<file path="src/rtl/sap_pkg.sv">
// Shared constants for the SAP CPU control path: opcodes, T-states and control-word bit slots.
package sap_pkg;

    localparam logic [3:0] OP_NOP = 4'h0;
    localparam logic [3:0] OP_LDA = 4'h1;
    localparam logic [3:0] OP_ADD = 4'h2;
    localparam logic [3:0] OP_SUB = 4'h3;
    localparam logic [3:0] OP_STA = 4'h4;
    localparam logic [3:0] OP_LDI = 4'h5;
    localparam logic [3:0] OP_JMP = 4'h6;
    localparam logic [3:0] OP_JC  = 4'h7;
    localparam logic [3:0] OP_JZ  = 4'h8;
    localparam logic [3:0] OP_OUT = 4'hE;
    localparam logic [3:0] OP_HLT = 4'hF;

    localparam logic [2:0] T0 = 3'd0;
    localparam logic [2:0] T1 = 3'd1;
    localparam logic [2:0] T2 = 3'd2;
    localparam logic [2:0] T3 = 3'd3;
    localparam logic [2:0] T4 = 3'd4;

    // Control word bit indices; every bit is active high inside the sequencer.
    localparam int unsigned CW_CE = 0;
    localparam int unsigned CW_J  = 1;
    localparam int unsigned CW_CO = 2;
    localparam int unsigned CW_MI = 3;
    localparam int unsigned CW_RI = 4;
    localparam int unsigned CW_RO = 5;
    localparam int unsigned CW_II = 6;
    localparam int unsigned CW_IO = 7;
    localparam int unsigned CW_AI = 8;
    localparam int unsigned CW_AO = 9;
    localparam int unsigned CW_EO = 10;
    localparam int unsigned CW_SU = 11;
    localparam int unsigned CW_BI = 12;
    localparam int unsigned CW_OI = 13;
    localparam int unsigned CW_FI = 14;
    localparam int unsigned CW_W  = 15;

    // NOP and the unassigned opcodes 0x9-0xD end after fetch.
    function automatic logic has_execute(input logic [3:0] op);
        return !((op == OP_NOP) || ((op >= 4'h9) && (op <= 4'hD)));
    endfunction

endpackage

</file>
<file path="src/rtl/step_counter.sv">
// T-state counter with synchronous clear, advance enable and early wrap to T0.
module step_counter #(
    parameter int unsigned STEP_W = 3
) (
    input  logic              clk,
    input  logic              clear,
    input  logic              advance,
    input  logic              wrap_to_zero,
    output logic [STEP_W-1:0] count
);

    logic [STEP_W-1:0] count_q;

    always_ff @(posedge clk) begin
        if (clear) begin
            count_q <= '0;
        end else if (advance) begin
            count_q <= wrap_to_zero ? '0 : count_q + STEP_W'(1);
        end
    end

    assign count = count_q;

endmodule

</file>
<file path="src/rtl/control_sequencer.sv">
// Microcoded SAP control unit: walks fetch/execute T-states and drives every datapath control line.
module control_sequencer
    import sap_pkg::*;
#(
    parameter int unsigned STEP_W   = 3,
    parameter int unsigned OPCODE_W = 4
) (
    input  logic                clk,
    input  logic                clear_n,
    input  logic [OPCODE_W-1:0] opcode,
    input  logic                carry_flag,
    input  logic                zero_flag,
    output logic                pc_enable,
    output logic                pc_jump_n,
    output logic                pc_bus_enable_n,
    output logic                mar_load_n,
    output logic                ram_write,
    output logic                ram_out_n,
    output logic                ir_load_n,
    output logic                ir_out_n,
    output logic                a_load_n,
    output logic                a_out_n,
    output logic                alu_out_n,
    output logic                alu_sub,
    output logic                b_load_n,
    output logic                out_load_n,
    output logic                flags_load_n,
    output logic                halted,
    output logic [STEP_W-1:0]   step
);

    logic            halted_q;
    logic            run;
    logic            last_step;
    logic            hlt_step;
    logic [CW_W-1:0] cw;
    logic [CW_W-1:0] cw_act;
    logic [3:0]      op;
    logic [2:0]      st;

    assign op  = 4'(opcode);
    assign st  = 3'(step);
    assign run = clear_n && !halted_q;

    step_counter #(
        .STEP_W (STEP_W)
    ) u_step_counter (
        .clk          (clk),
        .clear        (!clear_n),
        .advance      (!halted_q),
        .wrap_to_zero (last_step),
        .count        (step)
    );

    always_ff @(posedge clk) begin
        if (!clear_n) begin
            halted_q <= 1'b0;
        end else if (run && hlt_step) begin
            halted_q <= 1'b1;
        end
    end

    always_comb begin
        cw        = '0;
        last_step = 1'b0;
        hlt_step  = 1'b0;
        if (st == T0) begin
            cw[CW_CO] = 1'b1;
            cw[CW_MI] = 1'b1;
        end else if (st == T1) begin
            cw[CW_RO] = 1'b1;
            cw[CW_II] = 1'b1;
            cw[CW_CE] = 1'b1;
            last_step = !has_execute(op);
        end else begin
            case ({op, st})
                {OP_LDA, T2}, {OP_ADD, T2}, {OP_SUB, T2}, {OP_STA, T2}: begin
                    cw[CW_IO] = 1'b1;
                    cw[CW_MI] = 1'b1;
                end
                {OP_LDA, T3}: begin
                    cw[CW_RO] = 1'b1;
                    cw[CW_AI] = 1'b1;
                    last_step = 1'b1;
                end
                {OP_ADD, T3}, {OP_SUB, T3}: begin
                    cw[CW_RO] = 1'b1;
                    cw[CW_BI] = 1'b1;
                end
                {OP_ADD, T4}, {OP_SUB, T4}: begin
                    cw[CW_EO] = 1'b1;
                    cw[CW_AI] = 1'b1;
                    cw[CW_FI] = 1'b1;
                    cw[CW_SU] = (op == OP_SUB);
                    last_step = 1'b1;
                end
                {OP_STA, T3}: begin
                    cw[CW_AO] = 1'b1;
                    cw[CW_RI] = 1'b1;
                    last_step = 1'b1;
                end
                {OP_LDI, T2}: begin
                    cw[CW_IO] = 1'b1;
                    cw[CW_AI] = 1'b1;
                    last_step = 1'b1;
                end
                {OP_JMP, T2}, {OP_JC, T2}, {OP_JZ, T2}: begin
                    // Conditional jumps still spend T2 even when the branch is not taken.
                    if ((op == OP_JMP) || ((op == OP_JC) && carry_flag)
                            || ((op == OP_JZ) && zero_flag)) begin
                        cw[CW_IO] = 1'b1;
                        cw[CW_J]  = 1'b1;
                    end
                    last_step = 1'b1;
                end
                {OP_OUT, T2}: begin
                    cw[CW_AO] = 1'b1;
                    cw[CW_OI] = 1'b1;
                    last_step = 1'b1;
                end
                {OP_HLT, T2}: begin
                    hlt_step  = 1'b1;
                    last_step = 1'b1;
                end
                default: begin
                    // Unused {opcode, step} pairs fall back to a fresh fetch.
                    last_step = 1'b1;
                end
            endcase
        end
    end

    assign cw_act = run ? cw : '0;

    assign pc_enable       =  cw_act[CW_CE];
    assign pc_jump_n       = ~cw_act[CW_J];
    assign pc_bus_enable_n = ~cw_act[CW_CO];
    assign mar_load_n      = ~cw_act[CW_MI];
    assign ram_write       =  cw_act[CW_RI];
    assign ram_out_n       = ~cw_act[CW_RO];
    assign ir_load_n       = ~cw_act[CW_II];
    assign ir_out_n        = ~cw_act[CW_IO];
    assign a_load_n        = ~cw_act[CW_AI];
    assign a_out_n         = ~cw_act[CW_AO];
    assign alu_out_n       = ~cw_act[CW_EO];
    assign alu_sub         =  cw_act[CW_SU];
    assign b_load_n        = ~cw_act[CW_BI];
    assign out_load_n      = ~cw_act[CW_OI];
    assign flags_load_n    = ~cw_act[CW_FI];
    assign halted          = halted_q;

endmodule

</file>
<file path="config.mk">
export PLATFORM = asap7
export DESIGN_NAME = control_sequencer
export DESIGN_NICKNAME = d
export VERILOG_FILES = /design/src/rtl/sap_pkg.sv /design/src/rtl/step_counter.sv /design/src/rtl/control_sequencer.sv
export SDC_FILE = /design/constraint.sdc
export NUM_CORES = 1
export LEC_CHECK = 0
export CAP_MARGIN = 5
export CELL_PAD_IN_SITES_DETAIL_PLACEMENT = 0
export CELL_PAD_IN_SITES_GLOBAL_PLACEMENT = 1
export CORE_MARGIN = 1
export CORE_UTILIZATION = 40
export CORNER = BC
export CTS_CLUSTER_DIAMETER = 50
export DETAILED_ROUTE_END_ITERATION = 10
export DONT_BUFFER_PORTS = 1
export GPL_ROUTABILITY_DRIVEN = 0
export GPL_TIMING_DRIVEN = 0
export PLACE_DENSITY_LB_ADDON = 0.1
export SLEW_MARGIN = 25
export SYNTH_ARGS = -nofsm -noshare
export SYNTH_HDL_FRONTEND = slang
export SYNTH_HIERARCHICAL = 1
export SYNTH_MINIMUM_KEEP_SIZE = 0
export SYNTH_SLANG_ARGS = --single-unit
</file>
<file path="constraint.sdc">
# times in ps, capacitances in fF
create_clock -name clk -period 466 [get_ports clk]
set_input_delay 23.3 -clock clk [delete_from_list [all_inputs] [get_ports clk]]
set_output_delay 23.3 -clock clk [all_outputs]
set_load 5 [all_outputs]
</file>
<file path="asap7_excerpts/config.mk">
# From asap7/config.mk (excerpt)
# The design's config.mk overrides what is set with ?=.
export DONT_USE_CELLS          = *x1p*_ASAP7* *xp*_ASAP7*
export DONT_USE_CELLS          += SDF* ICG*
export IO_PLACER_H             ?= M4
export IO_PLACER_V             ?= M5
export PLACE_DENSITY ?= 0.60
export MIN_ROUTING_LAYER       ?= M2
export MIN_CLK_ROUTING_LAYER   ?= M4
export MAX_ROUTING_LAYER       ?= M7
</file>
<file path="asap7_excerpts/tech.lef">
# From asap7/lef/asap7_tech_1x_201209.lef (excerpt)
LAYER M1
  TYPE ROUTING ;
  DIRECTION VERTICAL ;
  PITCH 0.036 ;
  WIDTH 0.018 ;
END M1
LAYER M2
  TYPE ROUTING ;
  DIRECTION HORIZONTAL ;
  WIDTH 0.018 ;
  PITCH 0.045 0.036 ;
END M2
LAYER M3
  TYPE ROUTING ;
  DIRECTION VERTICAL ;
  PITCH 0.036 ;
  WIDTH 0.018 ;
END M3
LAYER M4
  TYPE ROUTING ;
  DIRECTION HORIZONTAL ;
  PITCH 0.048 ;
  WIDTH 0.024 ;
END M4
LAYER M5
  TYPE ROUTING ;
  DIRECTION VERTICAL ;
  PITCH 0.048 ;
  WIDTH 0.024 ;
END M5
LAYER M6
  TYPE ROUTING ;
  DIRECTION HORIZONTAL ;
  PITCH 0.064 ;
  WIDTH 0.032 ;
END M6
LAYER M7
  TYPE ROUTING ;
  DIRECTION VERTICAL ;
  PITCH 0.064 ;
  WIDTH 0.032 ;
  TYPE ROUTING ;
  DIRECTION VERTICAL ;
END M7
# From asap7/lef/asap7sc7p5t_28_R_1x_220121a.lef (excerpt)
SITE asap7sc7p5t
  CLASS CORE ;
  SIZE 0.054 BY 0.270 ;
END asap7sc7p5t
</file>
<file path="asap7_excerpts/setRC.tcl">
# From asap7/setRC.tcl (excerpt)
# kohm/um and fF/um, for estimates until the routed wires are extracted.
set_layer_rc -layer M2 -resistance 4.62311E-02 -capacitance 1.84542E-01
set_layer_rc -layer M3 -resistance 3.63251E-02 -capacitance 1.53955E-01
set_layer_rc -layer M4 -resistance 2.03083E-02 -capacitance 1.89434E-01
set_layer_rc -layer M5 -resistance 1.93005E-02 -capacitance 1.71593E-01
set_layer_rc -layer M6 -resistance 1.18619E-02 -capacitance 1.76146E-01
set_layer_rc -layer M7 -resistance 1.25311E-02 -capacitance 1.47030E-01
set_wire_rc -signal -resistance 3.23151E-02 -capacitance 1.73323E-01
set_wire_rc -clock -resistance 5.13971E-02 -capacitance 1.44549E-01
</file>
<file path="asap7_excerpts/cells.lib">
/* An excerpt, not the whole library; the values are those that the flow read. Cells: for some kinds
   of gate, the type with the most total area after synthesis of the first run. It also covers part
   of the worst setup path after synthesis of the first run. Some of that path's arcs have their
   delay table, in full. The other tables are samples, cut to their first index points. All files
   have the units and conditions of the first. Other cells, attributes and tables are omitted. */
/* asap7/lib/NLDM/asap7sc7p5t_AO_RVT_FF_nldm_211120.lib.gz */
library (asap7sc7p5t_AO_RVT_FF_nldm_211120) {
  delay_model : table_lookup;
  capacitive_load_unit (1,ff);
  leakage_power_unit : "1pW";
  time_unit : "1ps";
  voltage_unit : "1V";
  nom_temperature : 0;
  nom_voltage : 0.77;
  operating_conditions (PVT_0P77V_0C) {
    process : 1;
    temperature : 0;
    voltage : 0.77;
  }
  cell (AO21x1_ASAP7_75t_R) {
    area : 0.08748;
    leakage_power () {
      value : 82.0151;
    }
    pin (Y) {
      direction : output;
      function : "(A1 * A2) + (B)";
    }
    pin (A1) {
      direction : input;
      capacitance : 0.620008;
    }
    pin (A2) {
      direction : input;
      capacitance : 0.634173;
    }
    pin (B) {
      direction : input;
      capacitance : 0.634463;
    }
  }
}
/* asap7/lib/NLDM/asap7sc7p5t_INVBUF_RVT_FF_nldm_220122.lib.gz */
library (asap7sc7p5t_INVBUF_RVT_FF_nldm_211120) {
  lu_table_template (delay_template_7x7_x1) {
    variable_1 : input_net_transition;
    variable_2 : total_output_net_capacitance;
  }
  cell (INVx1_ASAP7_75t_R) {
    area : 0.04374;
    leakage_power () {
      value : 32.6162;
    }
    pin (Y) {
      direction : output;
      function : "!A";
      timing () {
        related_pin : "A";
        timing_sense : negative_unate;
        timing_type : combinational;
        cell_fall (delay_template_7x7_x1) {
          index_1 ("5, 10, 20, 40, 80, 160, 320");
          index_2 ("0.72, 1.44, 2.88, 5.76, 11.52, 23.04, 46.08");
          values ( \
            "4.69356, 6.37879, 9.72935, 16.3992, 29.7051, 56.2699, 109.458", \
            "5.91043, 7.93671, 11.3697, 17.9746, 31.2557, 57.8164, 110.967", \
            "7.4414, 10.1602, 14.3589, 21.2492, 34.4354, 61.0358, 114.182", \
            "9.35102, 13.0167, 18.6943, 27.2499, 40.9069, 67.4718, 120.526", \
            "11.6061, 16.525, 24.021, 35.6269, 53.035, 80.1167, 133.667", \
            "14.0438, 20.6049, 30.6629, 45.8437, 69.4384, 104.651, 159.314", \
            "15.9662, 24.7547, 38.2493, 58.9832, 90.5531, 137.12, 207.424" \
          );
        }
      }
    }
    pin (A) {
      direction : input;
      capacitance : 0.683716;
    }
  }
}
/* asap7/lib/NLDM/asap7sc7p5t_OA_RVT_FF_nldm_211120.lib.gz */
library (asap7sc7p5t_OA_RVT_FF_nldm_211120) {
  cell (OA21x2_ASAP7_75t_R) {
    area : 0.10206;
    leakage_power () {
      value : 118.393;
    }
    pin (Y) {
      direction : output;
      function : "(A1 * B) + (A2 * B)";
    }
    pin (A1) {
      direction : input;
      capacitance : 0.618357;
    }
    pin (A2) {
      direction : input;
      capacitance : 0.64849;
    }
    pin (B) {
      direction : input;
      capacitance : 0.636321;
    }
  }
}
/* asap7/lib/NLDM/asap7sc7p5t_SIMPLE_RVT_FF_nldm_211120.lib.gz */
library (asap7sc7p5t_SIMPLE_RVT_FF_nldm_250407) {
  lu_table_template (delay_template_7x7) {
    variable_1 : input_net_transition;
    variable_2 : total_output_net_capacitance;
  }
  power_lut_template (power_template_7x7) {
    variable_1 : input_transition_time;
    variable_2 : total_output_net_capacitance;
  }
  cell (OR3x1_ASAP7_75t_R) {
    area : 0.08748;
    cell_leakage_power : 72.8067;
    leakage_power () {
      value : 72.8067;
    }
    pin (Y) {
      direction : output;
      function : "(A) + (B) + (C)";
      internal_power () {
        related_pin : "C";
        rise_power (power_template_7x7) {
          index_1 ("5, 10, 20");
          index_2 ("0.72, 1.44, 2.88");
          values ( \
            "0.327337, 0.338049, 0.346841", \
            "0.319188, 0.327706, 0.337795", \
            "0.311544, 0.319161, 0.328549" \
          );
        }
      }
    }
    pin (A) {
      direction : input;
      capacitance : 0.653695;
    }
    pin (B) {
      direction : input;
      capacitance : 0.613187;
    }
    pin (C) {
      direction : input;
      capacitance : 0.646268;
    }
  }
  cell (OR4x1_ASAP7_75t_R) {
    area : 0.10206;
    pin (Y) {
      direction : output;
      function : "(A) + (B) + (C) + (D)";
      timing () {
        related_pin : "D";
        timing_sense : positive_unate;
        timing_type : combinational;
        cell_fall (delay_template_7x7) {
          index_1 ("5, 10, 20, 40, 80, 160, 320");
          index_2 ("0.72, 1.44, 2.88, 5.76, 11.52, 23.04, 46.08");
          values ( \
            "25.4774, 28.3551, 33.0621, 40.9857, 55.1036, 82.0395, 135.341", \
            "26.2724, 29.148, 33.85, 41.7729, 55.8902, 82.8226, 136.125", \
            "27.7786, 30.6621, 35.3639, 43.2724, 57.4055, 84.3501, 137.654", \
            "30.1552, 33.0999, 37.8695, 45.8455, 59.9948, 86.9274, 140.229", \
            "33.5614, 36.5843, 41.473, 49.6212, 63.9987, 91.0379, 144.367", \
            "39.403, 42.5948, 47.7187, 56.1561, 70.6351, 97.8213, 151.307", \
            "50.4451, 53.9127, 59.4377, 68.282, 83.3181, 110.779, 164.325" \
          );
        }
      }
    }
    pin (A) {
      direction : input;
      capacitance : 0.65693;
    }
    pin (B) {
      direction : input;
      capacitance : 0.613645;
    }
    pin (C) {
      direction : input;
      capacitance : 0.612334;
    }
    pin (D) {
      direction : input;
      capacitance : 0.630443;
    }
  }
}
/* asap7/lib/NLDM/asap7sc7p5t_SEQ_RVT_FF_nldm_220123.lib */
library (asap7sc7p5t_SEQ_RVT_FF_nldm_220123) {
  power_lut_template (passive_power_template_7x1) {
    variable_1 : input_transition_time;
  }
  cell (DFFHQNx1_ASAP7_75t_R) {
    area : 0.2916;
    leakage_power () {
      value : 150.698;
    }
    pin (QN) {
      direction : output;
      function : "IQN";
    }
    pin (CLK) {
      direction : input;
      capacitance : 0.52201;
      internal_power () {
        when : "(!D * !QN)";
        fall_power (passive_power_template_7x1) {
          index_1 ("5, 10, 20");
          values ( \
            "0.729938, 0.724046, 0.718802" \
          );
        }
      }
    }
    pin (D) {
      direction : input;
      capacitance : 0.62135;
    }
    ff (IQN,IQNN) {
      clocked_on : "CLK";
      next_state : "!D";
    }
  }
}
</file>
# After elaboration in Yosys (flattened, before gate mapping)
# Index checks and enable logic that the tools add are counted.
# word_totals
register_bits	4
latch_bits	0
mem_bits_rw	0
mem_bits_ro	0
input_bits	8
output_inout_bits	19
elab_cells	87
mem_count	0
# op_classes
add_sub_neg	1
multipliers	0
div_mod_pow	0
n_lt_le_gt_ge	2
n_eq_ne	21
shifts	0
mux	29
n_bitwise	12
reduce_logical	20
# op_table
op	n
$eq A7 B5 Y1 const B	6
$eq A7 B6 Y1 const B	5
$eq A7 B7 Y1 const B	3
$mux W1	21
$mux W15	1
$eq A7 B4 Y1 const B	2
$not A1 Y1	12
$mux W11	1
$eq A4 B3 Y1 const B	2
$mux W8	1
$reduce_or A4 Y1	2
$mux W2	3
$reduce_or A2 Y1	3
$reduce_or A3 Y1	2
$reduce_or A6 Y1	1
$logic_and A1 B1 Y1	5
$reduce_or A5 Y1	1
$eq A4 B2 Y1 const B	1
$eq A4 B4 Y1 const B	1
$ge A4 B4 Y1 const B	1
$le A4 B4 Y1 const B	1
$logic_not A4 Y1	1
$add A3 B1 Y3 const B	1
$eq A3 B1 Y1 const B	1
other kinds (5)	7

# Longest topological paths before layout
# Gate-level depths: netlist of the first run.
# logic_depth
depth_word	10
mapped_depth	8
ltp_nobuf	8

# By module
# Netlist of the first run, hierarchy kept.
# modules_own_cells
module	n_inst	cells_per_inst	area_each_um2	seq_area_each_um2
control_sequencer	1	68	6.415	0.292
step_counter	1	19	2.289	0.875

# Worst setup path before layout of the first run
# Ideal clock, no wire load.
# synth_path
path_type	reg2out
startpoint	register u_step_counter.count_q[2], in the netlist u_step_counter/count[2]
endpoint	output port flags_load_n
arrival_time_ps	182.7
required_ps	442.7
path_slack_ps	260.0
path_stages_with_launch	6
n_path_buf	1
path_cell_list	DFFHQNx1 > INVx1 > INVx1 > OR4x1 > OR3x1 > BUFx2
# synth_via
elab_chain_len	7
elab_cells_between_ends	10
classes_between	eq/ne (3); mux (4); bitwise (1); reduce/logical (2)
# synth_rtl
item	line_no	rtl
start, declared	step_counter.sv:12	logic [STEP_W-1:0] count_q;
start signal, assigned	step_counter.sv:18	count_q <= wrap_to_zero ? '0 : count_q + STEP_W'(1);
$eq A7 B5 Y1	control_sequencer.sv:76	case ({op, st})
$reduce_or A2 Y1	control_sequencer.sv:76	
$mux W1	control_sequencer.sv:76	
$mux W8	control_sequencer.sv:70	end else if (st == T1) begin
$mux W11 (*)	control_sequencer.sv:67	if (st == T0) begin
$mux W15 (*)	control_sequencer.sv:133	assign cw_act = run ? cw : '0;
$not A1 Y1 (*)	control_sequencer.sv:149	assign flags_load_n = ~cw_act[CW_FI];
end, declared	control_sequencer.sv:27	output logic flags_load_n,
# Every way passes the cells marked *; elsewhere a longest branch is shown, timed or not.

# Worst setup path after layout of the first run
# Ends and elaborated chain as after synthesis.

# Use of the excerpt's cells after synthesis of the first run
# synth_cell_usage
cell	n	area_um2
DFFHQNx1	4	1.166
OR3x1	11	0.962
OA21x2	6	0.612
AO21x1	6	0.525
INVx1	12	0.525
OR4x1	2	0.204
other types (17)	46	4.709
total	87	8.704

# Slew, load and delay along the worst setup path after synthesis of the first run
# Ideal clock, no wire load.
# synth_path_start
path_type	reg2out
launch_clk_at_ps	0.0
# synth_path_arcs
cell	pins	edges	in_slew_ps	fanout	load_fF	cell_delay_ps
DFFHQNx1	CLK -> QN	rise -> fall	0.0	4	3.20	41.0
INVx1	A -> Y	fall -> rise	26.2	7	8.66	33.4
INVx1	A -> Y	rise -> fall	54.7	2	1.71	15.5
OR4x1	D -> Y	fall -> fall	19.8	3	1.88	32.1
OR3x1	A -> Y	fall -> fall	15.9	2	5.58	34.6
BUFx2	A -> Y	fall -> fall	31.6	1	5.00	26.0
# synth_capture
arrival_time_ps	182.7
required_ps	442.7
path_slack_ps	260.0

==> out/results.tsv, run 1 <==
metric	value	unit
LEAKAGE	6.31	nW
net count after synthesis	95	
TritonCTS Buffers	3	
share of cells above drive strength 1	0.400	
Synth async-reset ratio	0	
Tcrit/Tclk final	0.523	
worst hold path type	primary input to flip-flop	
Max Slew Vio Count	0	
Worst-path clk slew	7	ps
Final #Nets	100	
first-pass GRT wire length	295	um
Yosys top cell area share	0.134	
largest family of logic cells by synthesized area	simple AND/OR/NAND/NOR gates	
drc violations	0	
Critical Setup Path Class	flip-flop to output pin	
Comb pwr share	0.685	
dpl hpwl	149	um
crit path launch	u_step_counter/count[2]	
RSZ-0062 raised after global routing	no	
Clock Sinks	4	
Mapped Area	8.70	um2
Core Area	19.8	um2
initial DRC count	18	
M3 usage	0.0973	
hold path cells	2	
PortBufs	0	
reg2reg setup slack	266	ps
Setup crit start kind	flip-flop	
DR WL/cell	1.46	um
Clk Latency, worst-skew pair	25	ps
post-synthesis xor/xnor area fraction	0	
Die Span Y	6.66	um
# fillers	132	
gr busiest metal	M2	
Synth Flop Type	DFFHQNx1	
required time of the critical path	443	ps
TNS Setup	0	ps
Max Fclk	4.10	GHz
Inst Count DP	119	
Mean Syn Cell Area	0.100	um2
CTS root buffer	BUFx2	
Ys Warns	33	
CTS HTree Levels	1	
cell mode on critical path	INVx1	
Peak VDD IR	3970	uV
reg2reg path depth	7	
# Post-CTS Setup Buffers	0	
Cell Pwr Density	12600	nW/um2
Internal	60.0	uW
fin crit period	244	ps
max-cap check violation count	0	
antenna cells	0	
Max stage delay cell, worst path	DFFHQNx1	
Syn Inst Count	87	
Clock power frac	0.111	
number of global-route vias before repair	702	
Worst Skew	0.854	ps
Vias	730	
Initial Utilization	0.439	
Crit. End Element	output pin	
Ports	27	
M4 Use GR	0.0194	
cell taking the most area after synthesis	DFFHQNx1	
Simple-Gate Fraction of Synth Area	0.415	
CTS resizes	0	
final antenna-violating net count	0	
final hold violations	0	
max_slew headroom	0.800	
WL final	178	um
post-synthesis compound-gate area fraction	0.265	
hold path startpoint	clear_n	
Tot GR Track Use	0.0521	
FF-to-FF Start	u_step_counter/count[2]	
# setup viols final	0	
fin cells	122	
largest net degree at the start of global routing	11	
Overall Power	124	uW
Reg power frac	0.204	
global route total overflow	0	
Yosys reg bits	4	
Post-CTS Hold Buffers	0	
num rows	16	
Yosys cell types	23	
Sw Share	0.516	
Slew @ Worst Pin	64.0	ps
utilization after layout	0.497	
Pre-antenna DRT Iters	2	
CTS tree	done	
die area	44.4	um2
max incr delay on CP	44	ps
CP arrival	220	ps
Cell Chain, Critical Path	INVx1 > INVx1 > OR4x1 > OR3x1 > BUFx2	
vias per inst	5.98	
Synth-to-Final Area Change	13.2	%
worst-path fanout max	7	
outcome	complete, no violations	
grt M2 use	0.111	
synth top area cells	DFFHQNx1 (13%), OR3x1 (11%), OR2x2 (8.0%)	
post-synthesis adder-cell area fraction	0	
hold_ws	6.36	ps
CTS max path bufs	2	
DIE WIDTH	6.66	um
sequential share of the synthesized area	0.134	
sw power	64.0	uW
critical path, delay by kind of cell, from the launching register on:
family / cells / cell delay (ps)
flip-flops: 1 / 44
buffers and inverters: 3 / 80
AND/OR/NAND/NOR: 2 / 69
cell usage after synthesis, types with 3 or more instances:
master / instances
BUFx6f: 3
AOI21x1: 3
DFFHQNx1: 4
INVx1: 12
OR3x2: 3
OR2x2: 8
AO21x1: 6
OA21x2: 6
NAND2x1: 4
INVx3: 3
INVx2: 3
NOR2x1: 4
OR3x1: 11
OA211x2: 3
path summary, 6_finish.rpt:
kind	to
max	flags_load_n
min	u_step_counter/count[1]
max reg2reg	u_step_counter/count[2]
min reg2reg	u_step_counter/count[1]
metal layers:
| layer | vias to the layer above | routed length (um) |
|---|---|---|
| M6 | 0 | 0 |
| M2 | 373 | 66 |
| M5 | 0 | 14 |
| M3 | 39 | 79 |
| M4 | 19 | 17 |
| M7 | - | 0 |
| M1 | 299 | - |
through the flow:
step / setup slack [ps] / cell area, um2
after floorplan: 260 / 8.70
after global placement: 249 / 9.64
after detailed placement: 250 / 9.64
after CTS: 221 / 9.86
after global routing: 212 / 9.86
final: 222 / 9.86
state kept, by name, indices dropped and copies added (netlist names):
register              count
u_step_counter/count      3
halted                    1
layout make-up:
cell class	count	area, um2	area share
plain buffers	6	0.700	0.0710
clock buffers	3	0.219	0.0222
inverters	18	0.919	0.0932
multi-input cells	59	5.92	0.601
flip-flops and latches	4	1.17	0.118
well taps	32	0.933	0.0947
power groups by stage:
stage	clock, mW	combinational (mW)	sequential [mW]
2_1_floorplan	0	0.0801	0.0250
6_report	0.0137	0.0849	0.0253
4_1_cts	0.0138	0.0855	0.0253
5_1_grt	0.0146	0.0887	0.0255
3_5_place_dp	0	0.0855	0.0253
3_3_place_gp	0	0.0853	0.0255
cell families after synthesis:
group	count (synthesis)
compound gates	21
buf+inv	24
flops	4
simple gates	38
placed cells by master, fill, tap and decap left out, drive strengths merged, types with 3 or more instances in the layout:
cell    count
AO21        6
OA211       3
OR2         8
DFFHQN      4
BUF         9
AOI21       3
OR3        14
INV        18
NOR2        5
NAND2       4
OA21        6
No activity file was read; power rests on OpenSTA's default activity.
==> run 2, diff against run 1 <==
--- a/config.mk
+++ b/config.mk
@@ -5,6 +5,7 @@
 export SDC_FILE = /design/constraint.sdc
 export NUM_CORES = 1
 export LEC_CHECK = 0
+export ABC_AREA = 1
 export CAP_MARGIN = 5
 export CELL_PAD_IN_SITES_DETAIL_PLACEMENT = 0
 export CELL_PAD_IN_SITES_GLOBAL_PLACEMENT = 1
==> constraint.sdc (replaced) <==
# times in ps, capacitances in fF
create_clock -name clk -period 230 [get_ports clk]
set_input_delay 11.5 -clock clk [delete_from_list [all_inputs] [get_ports clk]]
set_output_delay 11.5 -clock clk [all_outputs]
set_load 5 [all_outputs]
==> out/results.tsv, run 2 <==
metric	value	unit
outcome	complete, no violations	
most frequent cells in the layout	NAND2x1 (13), INVx1 (9), NOR2x1 (8)	
num rows	19	
Mapped Area	11.5	um2
Clk Latency, worst-skew pair	25	ps
max-cap check violation count	0	
Yosys top cell area share	0.101	
Tot GR Track Use	0.0499	
first-pass GRT wire length	336	um
Sw Share	0.619	
Vias	757	
Ys Warns	33	
Post-synth top cells	NAND2x1 (13), INVx1 (10), NOR2x1 (8)	
Crit. End Element	flip-flop	
number of global-route vias before repair	729	
initial DRC count	11	
Yosys reg bits	4	
Slew @ Worst Pin	56.9	ps
Synth-to-Final Area Change	14.3	%
Core Area	27.1	um2
Ports	27	
TritonCTS Buffers	3	
design area	13.2	um2
max incr delay on CP	40	ps
Overall Power	347	uW
Critical Setup Path Class	flip-flop to flip-flop	
RSZ-0062 raised after global routing	no	
share of cells above drive strength 1	0.417	
final antenna-violating net count	0	
# setup viols final	0	
# fillers	159	
largest net degree at the start of global routing	8	
max_slew headroom	0.822	
worst-path fanout max	6	
WL final	204	um
PortBufs	0	
CTS HTree Levels	1	
Final #Nets	113	
LEAKAGE	8.53	nW
Setup crit start kind	flip-flop	
final hold violations	0	
DR WL/cell	1.45	um
Inst Count DP	136	
Area after DPL	12.6	um2
CTS tree	done	
Syn Inst Count	98	
reg2reg path depth	13	
die area	54.3	um2
Pre-antenna DRT Iters	2	
Synth Flop Type	DFFHQNx1	
Internal	132	uW
fin cells	141	
Initial Utilization	0.425	
CTS root buffer	BUFx2	
Comb pwr share	0.763	
Tcrit/Tclk final	0.928	
max FFs per register	3	
Mean Syn Cell Area	0.118	um2
hold path cells	3	
Reg power frac	0.157	
Clock Sinks	4	
reg2reg end	u_step_counter/count[2]	
sequential share of the synthesized area	0.101	
Synth async-reset ratio	0	
Worst-path clk slew	7	ps
commonest non-fill, non-tap cell in the layout	NAND2x1	
required time of the critical path	246	ps
vias per inst	5.37	
most frequent cell after synthesis	NAND2x1	
hold endpoint	halted	
Worst Skew	0.876	ps
global route total overflow	0	
fin crit period	214	ps
reg2reg setup slack	16	ps
CP arrival	230	ps
antenna cells	0	
worst hold path type	primary input to flip-flop	
TNS Setup	0	ps
Yosys cell types	28	
drc violations	0	
hold_ws	10.8	ps
Peak VDD IR	10200	uV
sw power	215	uW
CP top delay family	simple AND/OR/NAND/NOR gates	
Die Span Y	7.37	um
CTS max path bufs	2	
Cell Chain, Critical Path	INVx2 > BUFx6f > INVx3 > NAND2x2 > NOR2x2 > AOI21x1 > NAND3x1 > AOI21x1 > INVx1 > NAND2x1 > OAI21x1 > NAND2x2 > NOR2x2	
FF-to-FF Start	u_step_counter/count[2]	
Max Slew Vio Count	0	
dpl hpwl	178	um
synth top area cells	DFFHQNx1 (10%), NAND2x1 (9.9%), NAND3x1 (8.3%)	
Max Fclk	4.68	GHz
cell taking the most area after synthesis	DFFHQNx1	
Clock power frac	0.080	
Max stage delay cell, worst path	DFFHQNx1	
net count after synthesis	106	
DIE WIDTH	7.37	um
hold path startpoint	clear_n	
Cell Pwr Density	26300	nW/um2
Buf/Inv on CP	4	
[run 2: cell types whose count changed in the layout (fill, tap and decap cells not counted), sizes merged, moves of 3 or more]
cell   change
NAND2     +15
OAI21      +5
NOR3       +4
NOR2       +9
OA211      -3
NAND3      +6
AO21       -5
OA21       -6
OR3       -14
OR2        -8
AND3       +8
[run 2: worst max path at each step]
stage / startpoint / end / slack [ps] / cells past startpoint
6_report: u_step_counter/count[2] / u_step_counter/count[2] / 16 / 13
5_1_grt: u_step_counter/count[2] / u_step_counter/count[2] / 7 / 13
4_1_cts: u_step_counter/count[1] / u_step_counter/count[2] / 4 / 11
3_5_place_dp: u_step_counter/count[2] / u_step_counter/count[2] / -7 / 11
3_3_place_gp: u_step_counter/count[2] / u_step_counter/count[2] / -7 / 11
2_1_floorplan: u_step_counter/count[2] / u_step_counter/count[2] / 7 / 13
[run 2: cell type report]
| type | instances | area, um2 | area share |
|---|---|---|---|
| Inverter | 20 | 1.31 | 0.0996 |
| Timing Repair Buffer | 2 | 0.160 | 0.0122 |
| Tap cell | 38 | 1.11 | 0.0841 |
| Buffer | 6 | 0.802 | 0.0608 |
| Sequential cell | 4 | 1.17 | 0.0885 |
| Multi-Input combinational cell | 68 | 8.41 | 0.638 |
| Clock buffer | 3 | 0.219 | 0.0166 |
[run 2: worst min-delay path, delay by kind of cell]
kind	cells	cell delay [ps]
buf+inv	2	26
compound gates	1	8
[run 2: logic make-up after synthesis]
family / Yosys count / share of synthesized area
buffers and inverters: 26 / 0.181
flip-flops: 4 / 0.101
AO/OA/AOI/OAI: 11 / 0.114
AND/OR/NAND/NOR: 56 / 0.590
XOR/XNOR: 1 / 0.0139
[run 2: through the flow]
stage               worst slack, ps  utilization
floorplan                      7.19            -
detailed placement            -6.83        0.466
global placement              -7.04        0.466
CTS                            3.76        0.477
finish                         16.5        0.485
global route                   7.10        0.485
[run 2: routing by layer]
metal  up-vias  wire length [um]  global-route usage
M1         313                 -                   -
M2         392                89               0.118
M3          37                80              0.0852
M4          15                21              0.0247
M5           0                13              0.0179
M6           0                 0                   0
M7           -                 0                   0
[run 2: repair_timing]
| item | CTS | global route |
|---|---|---|
| gates resized for setup | 1 | 2 |
| hold endpoints to repair | 1 | 0 |
| hold buffers | 1 | 0 |
| setup buffers | 0 | 1 |
| setup endpoints to repair | 2 | 2 |
[run 2: power by group through the flow]
stage                     sequential (mW)  combinational [mW]  clock, mW
after global placement             0.0548               0.259          0
final                              0.0544               0.265     0.0277
after detailed placement           0.0549               0.260          0
after CTS                          0.0545               0.261     0.0283
after floorplan                    0.0541               0.242          0
after global routing               0.0548               0.279     0.0292
==> run 3, diff against run 2 <==
--- a/config.mk
+++ b/config.mk
@@ -21,6 +21,4 @@
 export SLEW_MARGIN = 25
 export SYNTH_ARGS = -nofsm -noshare
 export SYNTH_HDL_FRONTEND = slang
-export SYNTH_HIERARCHICAL = 1
-export SYNTH_MINIMUM_KEEP_SIZE = 0
 export SYNTH_SLANG_ARGS = --single-unit
==> out/results.tsv, run 3 <==
metric	value	unit
outcome	complete, no violations	
first-pass GRT wire length	292	um
WL M4	19	um
max incr delay on CP	49	ps
number of global-route vias before repair	657	
drc violations	0	
Tot GR Track Use	0.0529	
Initial Utilization	0.421	
CTS HTree Levels	1	
Mean Syn Cell Area	0.107	um2
RSZ-0062 raised after global routing	no	
net count after synthesis	93	
# Post-CTS Setup Buffers	0	
DIE WIDTH	6.77	um
WL final	182	um
Worst Skew	0.671	ps
Area after DPL	10.1	um2
post-synthesis xor/xnor area fraction	0	
Setup crit start kind	flip-flop	
Routed M2 length	70	um
Yosys cell types	27	
Max Slew Vio Count	0	
worst setup margin	30.7	ps
Yosys top cell area share	0.128	
CTS resizes	0	
DR WL/cell	1.49	um
max-cap check violation count	0	
fin cells	122	
hold_ws	1.40	ps
largest family of logic cells by synthesized area	simple AND/OR/NAND/NOR gates	
Synth Flop Type	DFFHQNx1	
Post-synth top cells	NAND2x1 (13), INVx1 (11), NOR2x1 (10), OAI21x1 (7), AND2x2 (6)	
final antenna-violating net count	0	
Peak VDD IR	1440	uV
# fillers	142	
Clock Sinks	4	
Simple-Gate Fraction of Synth Area	0.543	
Pre-antenna DRT Iters	2	
CP top delay family	simple AND/OR/NAND/NOR gates	
PortBufs	0	
Syn Inst Count	85	
setup slack after placement	57.6	ps
required time of the critical path	219	ps
Crit. End Element	output pin	
largest net degree at the start of global routing	9	
CTS max path bufs	2	
Max Fclk	5.02	GHz
Slew @ Worst Pin	51.5	ps
fin crit period	199	ps
sequential share of the synthesized area	0.128	
Cell Chain, Critical Path	INVx3 > NAND2x1 > NOR3x1 > AND3x2 > NOR2x1	
Mapped Area	9.08	um2
Ys Warns	1	
Core Area	21.6	um2
Vias	646	
cell taking the most area after synthesis	DFFHQNx1	
CP arrival	188	ps
most frequent cell after synthesis	NAND2x1	
utilization after layout	0.477	
Worst-path clk slew	7	ps
worst hold path type	primary input to flip-flop	
LEAKAGE	6.33	nW
global route total overflow	0	
initial DRC count	32	
Yosys reg bits	4	
vias per inst	5.30	
most frequent cells in the layout	NAND2x1 (13), INVx1 (11), NOR2x1 (10)	
Ports	27	
post-synthesis compound-gate area fraction	0.180	
commonest non-fill, non-tap cell in the layout	NAND2x1	
Buf/Inv on CP	1	
max_slew headroom	0.839	
Synth-to-Final Area Change	13.3	%
Inst Count DP	119	
Overall Power	96.8	uW
# setup viols final	0	
Tcrit/Tclk final	0.867	
Die Span Y	6.77	um
Post-CTS Hold Buffers	0	
max FFs per register	3	
final hold violations	0	
Clk Latency, worst-skew pair	25	ps
Cell Pwr Density	9400	nW/um2
post-synthesis adder-cell area fraction	0	
TritonCTS Buffers	3	
die area	45.8	um2
worst-path fanout max	6	
design area	10.3	um2
TNS Setup	0	ps
CTS tree	done	
Synth async-reset ratio	0	
synth top area cells	DFFHQNx1 (13%), NAND2x1 (13%), NOR2x1 (9.6%)	
dpl hpwl	158	um
Critical Setup Path Class	flip-flop to output pin	
num rows	17	
antenna cells	0	
share of cells above drive strength 1	0.295	
M3 routed WL	79	um
CTS root buffer	BUFx2	
Final #Nets	98	
Max stage delay cell, worst path	DFFHQNx1	
## run 3: metal layers
| metal | vias up | GRT usage | part of all wire |
|---|---|---|---|
| M1 | 270 | - | - |
| M3 | 35 | 0.100 | 0.43 |
| M2 | 328 | 0.109 | 0.38 |
| M7 | - | 0 | 0 |
| M4 | 13 | 0.0298 | 0.10 |
| M6 | 0 | 0 | 0 |
| M5 | 0 | 0.0207 | 0.066 |
## run 3: path summary, 6_finish.rpt
kind                                   to                    start  cells after the start  slack, ps
setup reg to reg  u_step_counter.count[0]  u_step_counter.count[2]                      6         62
hold reg to reg   u_step_counter.count[0]  u_step_counter.count[0]                      3         66
hold / removal                     halted                  clear_n                      2          1
setup / recovery                  a_out_n  u_step_counter.count[1]                      5         31
## run 3: layout make-up
cell class | count | area [um2] | area share
plain buffers | 4 | 0.481 | 0.0467
clock buffers | 3 | 0.219 | 0.0212
inverters | 16 | 0.875 | 0.0850
multi-input cells | 61 | 6.56 | 0.637
flip-flops and latches | 4 | 1.17 | 0.113
well taps | 34 | 0.991 | 0.0963
## run 3: logic make-up (layout without fill, tap and decap cells)
kind of cell           count (synthesis)  in the layout
AO/OA/AOI/OAI                         15             15
buffers and inverters                 20             23
flip-flops                             4              4
AND/OR/NAND/NOR                       46             46
## run 3: report_power, final
part / switching (mW) / internal [mW]
clock: 0.0102 / 0.0171
sequential: 0.00163 / 0.0278
combinational: 0.0275 / 0.0125
